$ cat src/rtl/uart_rx_if.sv
// UART receive bundle: serial line and frame config in, decoded word and
// status pulses out.
interface uart_rx_if #(
  parameter int DATA_WIDTH = 8,
  parameter int PRESCALE_W = 6
);
  logic                  rx_in;
  logic [PRESCALE_W-1:0] prescale;
  logic                  par_en;
  logic                  par_typ;
  logic [DATA_WIDTH-1:0] p_data;
  logic                  data_valid;
  logic                  par_err;
  logic                  stp_err;
  logic                  busy;

  modport master (
    output rx_in,
    output prescale,
    output par_en,
    output par_typ,
    input  p_data,
    input  data_valid,
    input  par_err,
    input  stp_err,
    input  busy
  );

  modport slave (
    input  rx_in,
    input  prescale,
    input  par_en,
    input  par_typ,
    output p_data,
    output data_valid,
    output par_err,
    output stp_err,
    output busy
  );
endinterface

$ cat src/rtl/uart_rx_ctrl.sv
// UART receiver: oversampled 3-way majority vote, LSB-first deserializer,
// optional parity and stop checks, one-cycle result pulses.
module uart_rx_ctrl #(
  parameter int DATA_WIDTH = 8,
  parameter int PRESCALE_W = 6
) (
  input logic     clk,
  input logic     rst,
  uart_rx_if.slave bus
);

  localparam int BW = (DATA_WIDTH > 1) ? $clog2(DATA_WIDTH) : 1;
  localparam logic [BW-1:0] LAST_BIT = BW'(DATA_WIDTH - 1);
  localparam logic [BW-1:0] BIT_ONE = BW'(1);
  localparam logic [PRESCALE_W-1:0] ONE = PRESCALE_W'(1);
  localparam logic [PRESCALE_W-1:0] TWO = PRESCALE_W'(2);

  typedef enum logic [2:0] {
    IDLE,
    START,
    DATA,
    PARITY,
    STOP
  } state_t;

  state_t state;

  logic [PRESCALE_W-1:0] p_lat;
  logic [PRESCALE_W-1:0] edge_cnt;
  logic [BW-1:0]         bit_cnt;
  logic [DATA_WIDTH-1:0] shreg;
  logic [DATA_WIDTH-1:0] p_data_q;
  logic [2:0]            smp;
  logic                  pe_lat;
  logic                  pt_lat;
  logic                  par_flag;
  logic                  bit_v;
  logic                  dv_q;
  logic                  pe_q;
  logic                  se_q;
  logic                  busy_q;

  logic [PRESCALE_W-1:0] half;
  logic [PRESCALE_W-1:0] s_lo;
  logic [PRESCALE_W-1:0] s_hi;
  logic [PRESCALE_W-1:0] s_dec;
  logic [PRESCALE_W-1:0] last;
  logic                  at_last;
  logic                  vote;
  logic                  exp_par;

  always_comb begin
    half    = {1'b0, p_lat[PRESCALE_W-1:1]};
    s_lo    = half - ONE;
    s_hi    = half + ONE;
    s_dec   = half + TWO;
    last    = p_lat - ONE;
    at_last = (edge_cnt == last);
    vote    = (smp[0] & smp[1]) |
              (smp[0] & smp[2]) |
              (smp[1] & smp[2]);
    exp_par = (^shreg) ^ pt_lat;
  end

  always_ff @(posedge clk) begin
    if (rst) begin
      state    <= IDLE;
      p_lat    <= '0;
      edge_cnt <= '0;
      bit_cnt  <= '0;
      shreg    <= '0;
      p_data_q <= '0;
      smp      <= '0;
      pe_lat   <= 1'b0;
      pt_lat   <= 1'b0;
      par_flag <= 1'b0;
      bit_v    <= 1'b0;
      dv_q     <= 1'b0;
      pe_q     <= 1'b0;
      se_q     <= 1'b0;
      busy_q   <= 1'b0;
    end else begin
      dv_q <= 1'b0;
      pe_q <= 1'b0;
      se_q <= 1'b0;

      // Bit-period timing and mid-bit sampling shared by all frame states
      if (state != IDLE) begin
        edge_cnt <= at_last ? '0 : edge_cnt + ONE;
        if (edge_cnt == s_lo) smp[0] <= bus.rx_in;
        if (edge_cnt == half) smp[1] <= bus.rx_in;
        if (edge_cnt == s_hi) smp[2] <= bus.rx_in;
        if (edge_cnt == s_dec) bit_v <= vote;
      end

      unique case (state)
        IDLE: begin
          if (!bus.rx_in) begin
            state    <= START;
            busy_q   <= 1'b1;
            edge_cnt <= '0;
            bit_cnt  <= '0;
            p_lat    <= bus.prescale;
            pe_lat   <= bus.par_en;
            pt_lat   <= bus.par_typ;
            par_flag <= 1'b0;
          end
        end
        START: begin
          if (at_last) begin
            if (bit_v) begin
              state  <= IDLE;
              busy_q <= 1'b0;
            end else begin
              state <= DATA;
            end
          end
        end
        DATA: begin
          if (at_last) begin
            shreg <= {bit_v, shreg[DATA_WIDTH-1:1]};
            if (bit_cnt == LAST_BIT) begin
              bit_cnt <= '0;
              state   <= pe_lat ? PARITY : STOP;
            end else begin
              bit_cnt <= bit_cnt + BIT_ONE;
            end
          end
        end
        PARITY: begin
          if (at_last) begin
            par_flag <= (bit_v != exp_par);
            state    <= STOP;
          end
        end
        STOP: begin
          if (at_last) begin
            state  <= IDLE;
            busy_q <= 1'b0;
            pe_q   <= par_flag;
            se_q   <= ~bit_v;
            if (!par_flag && bit_v) begin
              p_data_q <= shreg;
              dv_q     <= 1'b1;
            end
          end
        end
        default: begin
          state  <= IDLE;
          busy_q <= 1'b0;
        end
      endcase
    end
  end

  assign bus.p_data     = p_data_q;
  assign bus.data_valid = dv_q;
  assign bus.par_err    = pe_q;
  assign bus.stp_err    = se_q;
  assign bus.busy       = busy_q;

endmodule
$ cat src/flat_wrapper.sv
// flat-port wrapper written by rule: the top's interface ports become plain ports
module uart_rx_ctrl_flat 
#(
  parameter int DATA_WIDTH = 8,
  parameter int PRESCALE_W = 6
)
  (clk, rst, bus_rx_in, bus_prescale, bus_par_en, bus_par_typ, bus_p_data, bus_data_valid, bus_par_err, bus_stp_err, bus_busy);
  uart_rx_if #(.DATA_WIDTH(DATA_WIDTH), .PRESCALE_W(PRESCALE_W)) bus_i ();
  input logic clk;
  input logic rst;
  input wire logic [$bits(bus_i.rx_in)-1:0] bus_rx_in;
  input wire logic [$bits(bus_i.prescale)-1:0] bus_prescale;
  input wire logic [$bits(bus_i.par_en)-1:0] bus_par_en;
  input wire logic [$bits(bus_i.par_typ)-1:0] bus_par_typ;
  output wire logic [$bits(bus_i.p_data)-1:0] bus_p_data;
  output wire logic [$bits(bus_i.data_valid)-1:0] bus_data_valid;
  output wire logic [$bits(bus_i.par_err)-1:0] bus_par_err;
  output wire logic [$bits(bus_i.stp_err)-1:0] bus_stp_err;
  output wire logic [$bits(bus_i.busy)-1:0] bus_busy;
  assign bus_i.rx_in = bus_rx_in;
  assign bus_i.prescale = bus_prescale;
  assign bus_i.par_en = bus_par_en;
  assign bus_i.par_typ = bus_par_typ;
  assign bus_p_data = bus_i.p_data;
  assign bus_data_valid = bus_i.data_valid;
  assign bus_par_err = bus_i.par_err;
  assign bus_stp_err = bus_i.stp_err;
  assign bus_busy = bus_i.busy;
  uart_rx_ctrl #(.DATA_WIDTH(DATA_WIDTH), .PRESCALE_W(PRESCALE_W)) u_core (.clk(clk), .rst(rst), .bus(bus_i));
endmodule
$ cat config.mk
export PLATFORM = asap7
export DESIGN_NAME = uart_rx_ctrl_flat
export DESIGN_NICKNAME = d
export VERILOG_FILES = /design/src/rtl/uart_rx_if.sv /design/src/rtl/uart_rx_ctrl.sv /design/src/flat_wrapper.sv
export SDC_FILE = /design/constraint.sdc
export NUM_CORES = 1
export LEC_CHECK = 0
export BUFFER_PORTS_ARGS = -buffer_cell BUFx2_ASAP7_75t_R
export CELL_PAD_IN_SITES_DETAIL_PLACEMENT = 0
export CELL_PAD_IN_SITES_GLOBAL_PLACEMENT = 1
export CORE_ASPECT_RATIO = 1.2
export CORE_UTILIZATION = 48
export CORNER = BC
export DETAILED_ROUTE_END_ITERATION = 16
export PLACE_DENSITY = 0.81
export SLEW_MARGIN = 25
export SYNTH_ARGS = -nofsm -noshare
export SYNTH_HDL_FRONTEND = slang
export SYNTH_SLANG_ARGS = --single-unit
$ cat constraint.sdc
# times in ps, capacitances in fF
create_clock -name clk -period 280 [get_ports clk]
set_input_delay 28 -clock clk [delete_from_list [all_inputs] [get_ports clk]]
set_output_delay 28 -clock clk [all_outputs]
set_load 1 [all_outputs]
==> impl_results.md, run 1 <==
* Max Fclk at 3970 MHz
* Post-CTS Resized at 0
* Worst Skew at 5.23 ps
* Critical path class: reg2reg
* Row count at 36
* Worst Path Required at 312 ps
* #FFs+latches synth at 45
* # DRC at 0
* Syn Nets at 320
* Largest net degree at the start of global routing at 26
* Layout Cells excl Fill at 405
* Sequential area share after synthesis at 0.339
* Core Area at 79.3 sq um
* Yosys cell types at 36
* Clock Sinks at 45
* Ys Warns at 1
* Clock Tree Root: BUFx2
* Layout cell share with drive strength beyond 1 at 0.375
* Initial DRC Count at 42
* Pre-antenna DRT Iters at 3
* Placed Instances at 396
* Setup TNS at 0 ps
* Total GRT Usage at 0.0738
* Final setup viols at 0
* Worst-skew pair later-pin latency at 43 ps
* M2 usage at 0.146
* Leakage power at 28.3 nW
* Worst Setup Start Kind: flop
* Clock transition at path regs at 32 ps
* Worst hold slack at 2.47 ps
* Vias at 2685
* Placed inst area at 41.6 sq um
* Die height at 11.8 microns
* CTS max path bufs at 2
* PD cells at 20800 nW/um^2
* Rel. slew slack at 0.668
* Pins over their slew limit at 0
* DRT antenna net count at 0
* Vias/cell at 6.63
* Routed wire length at 690 microns
* Io pins at 23
* Cells after synthesis at 309
* Fin util at 0.533
* TritonCTS clock tree: done
* Worst min path class: in2reg
* GR Layer Usage M4 at 0.0218
* Hold Fails Final Rpt at 0
* CP max FO at 11
* Pwr Total at 0.879 mW
* CTS Hold Buffers Added at 1
* Worst slew pin tran at 106 ps
* Fin crit share at 0.899
* Area Growth Syn to Fin at 9.19%
* Design area at 42.3 sq um
* IO buf count at 22
* Arr. time, crit path at 284 ps
* Cell area after synthesis at 38.7 sq um
* Worst slack, placed at 33.9 ps
* Reg area at 13.1 sq um
* Worst setup margin at 28.4 ps
* DPL Wire Length at 526 microns
* H-tree depth at 2
* Most frequent cells in the layout: DFFHQNx1 (45), INVx1 (42), OA211x2 (32)
* Setup bufs post-CTS at 0
* Vias in the first global route at 2520
* Initial Util at 0.489
* Mean Syn Cell Area at 0.125 sq um
* Status: complete, no violations
* Multi-input logic area at 21.7 sq um
* Wirelength per Cell at 1.70 microns
* Fin crit period at 252 ps
* Nets@finish at 343
* Filler instances at 432
* Worst setup EP type: flop
* # diodes at 0
* Die area at 121 sq um
* Num CTS Buffers at 5
* Max cap viols at 0
* First-pass GRT wire length at 1110 microns
* GR Layer Usage M3 at 0.167
* Commonest non-fill, non-tap cell in the layout: DFFHQNx1
* Grt ovf at 0
* GR peak layer: M3
* RSZ-0062 raised after global routing: no
* Maximum vdd drop at 0.00552 V
* Final estimated routing congestion in global placement at 0.517
* Die width at 10.2 microns
-- path summary, 6_finish.rpt --
kind / from / end / slack [ps] / cells past startpoint
hold / removal: bus_prescale[5] / u_core.p_lat[5] / 2 / 2
setup / recovery: u_core.edge_cnt[1] / u_core.bit_cnt[1] / 28 / 8
setup reg to reg: u_core.edge_cnt[1] / u_core.bit_cnt[1] / 28 / 8
hold reg to reg: u_core.par_flag / u_core.bus.data_valid / 38 / 1
-- layer usage --
metal  part of all wire  wire [microns]  up-vias
M2                 0.38             260     1472
M1                    -               -     1093
M6                    0               0        0
M5                0.020              14        0
M4                0.059              41       14
M3                 0.54             374      106
M7                    0               0        -
-- final cells by class --
type | count | area share
Clock buffer | 7 | 0.0131
Clock inverter | 1 | 0.00172
Inverter | 42 | 0.0434
Multi-Input combinational cell | 201 | 0.513
Sequential cell | 45 | 0.310
Tap cell | 72 | 0.0497
Timing Repair Buffer | 37 | 0.0686
-- power breakdown --
| part | switching [mW] | leakage, nW | internal (mW) |
|---|---|---|---|
| Combinational | 0.213 | 20.5 | 0.221 |
| Clock | 0.0817 | 0.397 | 0.0394 |
| Sequential | 0.0322 | 7.38 | 0.291 |
| Total | 0.327 | 28.3 | 0.552 |
-- flip-flops by register name (all words and copies together) (netlist names), 3 cells and up --
| name | count |
|---|---|
| u_core.state | 3 |
| u_core.smp | 3 |
| u_core.bus.p_data | 8 |
| u_core.shreg | 8 |
| u_core.bit_cnt | 3 |
| u_core.p_lat | 6 |
| u_core.edge_cnt | 6 |
-- worst max-delay path, cell delays in order, from the launching register on --
cell	delay, ps
DFFHQNx1	60
INVx1	22
OR3x1	24
AO21x1	17
AOI221x1	29
BUFx3	25
NAND2x1	24
OR3x1	27
AOI21x1	9
-- cells in the mapped netlist (all sizes together) --
library cell,number,share of area
OA22,1,0.0038
XNOR2,18,0.075
DFFHQN,45,0.34
NOR3,1,0.0041
OAI21,7,0.021
AND4,6,0.016
OR3,12,0.027
AO221,3,0.012
OA21,6,0.016
AOI221,1,0.0053
MAJ,1,0.0034
AOI21,3,0.0090
NAND2,25,0.056
BUF,21,0.053
OR2,6,0.014
AND3,20,0.045
AOI211,1,0.0045
NAND3,3,0.012
AND2,10,0.023
AOI22,1,0.0038
INV,42,0.047
OR5,2,0.0060
OR4,5,0.013
XOR2,5,0.021
OA211,32,0.096
NOR2,8,0.018
AO21,24,0.055
-- cell families after synthesis --
logic type | after synthesis | synth area share
simple gates | 98 | 0.235
compound gates | 79 | 0.226
buf+inv | 63 | 0.101
flops | 45 | 0.339
xor+xnor | 23 | 0.0960
fa+ha+maj | 1 | 0.00339
No activity file was read; power rests on OpenSTA's default activity.
==> run 2: changes to the inputs <==
CORE_ASPECT_RATIO = not set   (was 1.2)
CORE_UTILIZATION = 35   (was 48)
PLACE_DENSITY = 0.62   (was 0.81)
==> run 2 against run 1 <==
Final cell count increased by 0.49%. Sequential share of layout area shrank 0.23 points. Critical path depth fell by 1. Setup slack improved by 6.1 ps. Worst hold slack better by 1.9 ps. Routed wire length increased by 6.8%. Utilization shrank 14 points. Die area up 30%. Critical path type unchanged. Highest routed layer unchanged.
==> impl_results.md, run 2 (synthesis results as in run 1) <==
* Status: complete, no violations
* Clock transition at path regs at 31 ps
* Worst-skew pair later-pin latency at 41 ps
* Routed wire length at 737 microns
* Area Growth Syn to Fin at 10.0%
* PD cells at 21600 nW/um^2
* Die area at 157 sq um
* Worst Path Required at 313 ps
* Die height at 12.5 microns
* Slowest cell delay on critical path at 61 ps
* Worst setup margin at 34.5 ps
* DPL Wire Length at 553 microns
* Arr. time, crit path at 278 ps
* Fin crit period at 246 ps
* Layout cell share with drive strength beyond 1 at 0.372
* Die width at 12.5 microns
* Worst hold slack at 4.39 ps
* Worst min path class: in2reg
* WL M2 at 348 microns
* Hold Fails Final Rpt at 0
* Max Fclk at 4070 MHz
* Worst-path cell chain: AND4x2 -> XNOR2x1 -> OR3x1 -> AOI221x1 -> BUFx3 -> NAND2x1 -> OA211x2
* Final setup viols at 0
* Design area at 42.6 sq um
* Initial Util at 0.360
* Maximum vdd drop at 0.00525 V
* # diodes at 0
* Worst flop-to-flop path endpoint: u_core.shreg[7]
* Leakage power at 28.5 nW
* Worst setup EP type: flop
* Nets@finish at 342
* TritonCTS clock tree: done
* Critical path class: reg2reg
* Vias in the first global route at 2424
* Vias/cell at 6.51
* H-tree depth at 2
* Setup TNS at 0 ps
* Pins over their slew limit at 0
* Placed inst area at 41.6 sq um
* Total GRT Usage at 0.0607
* M4 wire length at 40 microns
* Vias at 2649
* Max cap viols at 0
* Rel. slew slack at 0.711
* R2r setup slk at 34 ps
* Cell family with most CP delay: simple AND/OR/NAND/NOR gates
* Grt ovf at 0
* Worst slew pin tran at 92.4 ps
* Worst Path Buf+Inv at 1
* First-pass GRT wire length at 1200 microns
* Reg2Reg Depth at 7
* CP max FO at 11
* Clock Tree Root: BUFx2
* Worst slack, placed at 32.7 ps
* Final estimated routing congestion in global placement at 0.559
* Pre-antenna DRT Iters at 3
* Most frequent cells in the layout: DFFHQNx1 (45), INVx1 (42), OA211x2 (32)
* Largest net degree at the start of global routing at 22
* Num CTS Buffers at 5
* Row count at 38
* Fin crit share at 0.877
* Wirelength per Cell at 1.81 microns
* Worst Setup Start Kind: flop
* Initial DRC Count at 62
* Hold depth at 2
* Io pins at 23
* Commonest non-fill, non-tap cell in the layout: DFFHQNx1
* Hold path startpoint: bus_prescale[0]
* Worst Hold Path EP: u_core.p_lat[0]
* Worst Skew at 3.62 ps
* CTS max path bufs at 2
* M3 wire length at 331 microns
* Core Area at 107 sq um
* Reg-to-Reg Start: u_core.p_lat[2]
* RSZ-0062 raised after global routing: no
* Fin util at 0.396
* IO buf count at 22
* Clock Sinks at 45
* # DRC at 0
* Slowest CP cell: DFFHQNx1
* DRT antenna net count at 0
* Post-CTS Resized at 0
## run 2: cell types whose count changed in the layout (fill, tap and decap cells not counted)
cell    delta
BUFx24     +1
INVx3      -1
BUFx3      -1
BUFx2      -1
## run 2: how the worst max path moves through the flow
stage	start	end	slack, ps	cells past startpoint
2_1_floorplan	u_core.p_lat[1]	u_core.state[0]	46	7
3_3_place_gp	u_core.p_lat[2]	u_core.shreg[0]	35	8
3_5_place_dp	u_core.p_lat[2]	u_core.shreg[7]	33	8
4_1_cts	u_core.p_lat[2]	u_core.shreg[1]	36	7
5_1_grt	u_core.p_lat[2]	u_core.shreg[4]	25	7
6_report	u_core.p_lat[2]	u_core.shreg[7]	34	7
## run 2: worst reg2reg max path, delay by kind of cell, from the launching register on
kind                      cells  stage delay [ps]
DFF                           1               61
AOI/OAI and AO/OA             2               46
buffers and inverters         1               24
xor gates and xnor gates      1               17
and+or+nand+nor               3               90
## run 2: area by class of cell
class / instances / area, sq um
well taps: 76 / 2.22
multi-input cells: 201 / 21.7
clock buffers: 7 / 0.919
repair buffers: 36 / 2.81
inverters: 42 / 1.84
flip-flops and latches: 45 / 13.1
fillers: 581 / 64.9
## run 2: timing repair
item | CTS | global route
hold buffers | 1 | 0
setup buffers | 0 | 0
hold endpoints to repair | 3 | 0
## run 2: metrics by stage
stage | power, mW | instances
detailed placement | 0.766 | 399
floorplan | 0.727 | 309
finish | 0.921 | 407
CTS | 0.923 | 407
global placement | 0.768 | 399
global route | 0.952 | 407
## run 2: power breakdown
group / leakage [nW] / internal [mW] / total (mW) / switching (mW)
Sequential: 7.38 / 0.291 / 0.328 / 0.0369
Combinational: 20.4 / 0.221 / 0.431 / 0.210
Clock: 0.761 / 0.0804 / 0.162 / 0.0815
Total: 28.5 / 0.592 / 0.921 / 0.328
## run 2: metal layers
metal,global-route usage,share of wire
M2,0.155,0.47
M3,0.111,0.45
M4,0.0172,0.054
M5,0.0143,0.022
M6,0,0
M7,0,0
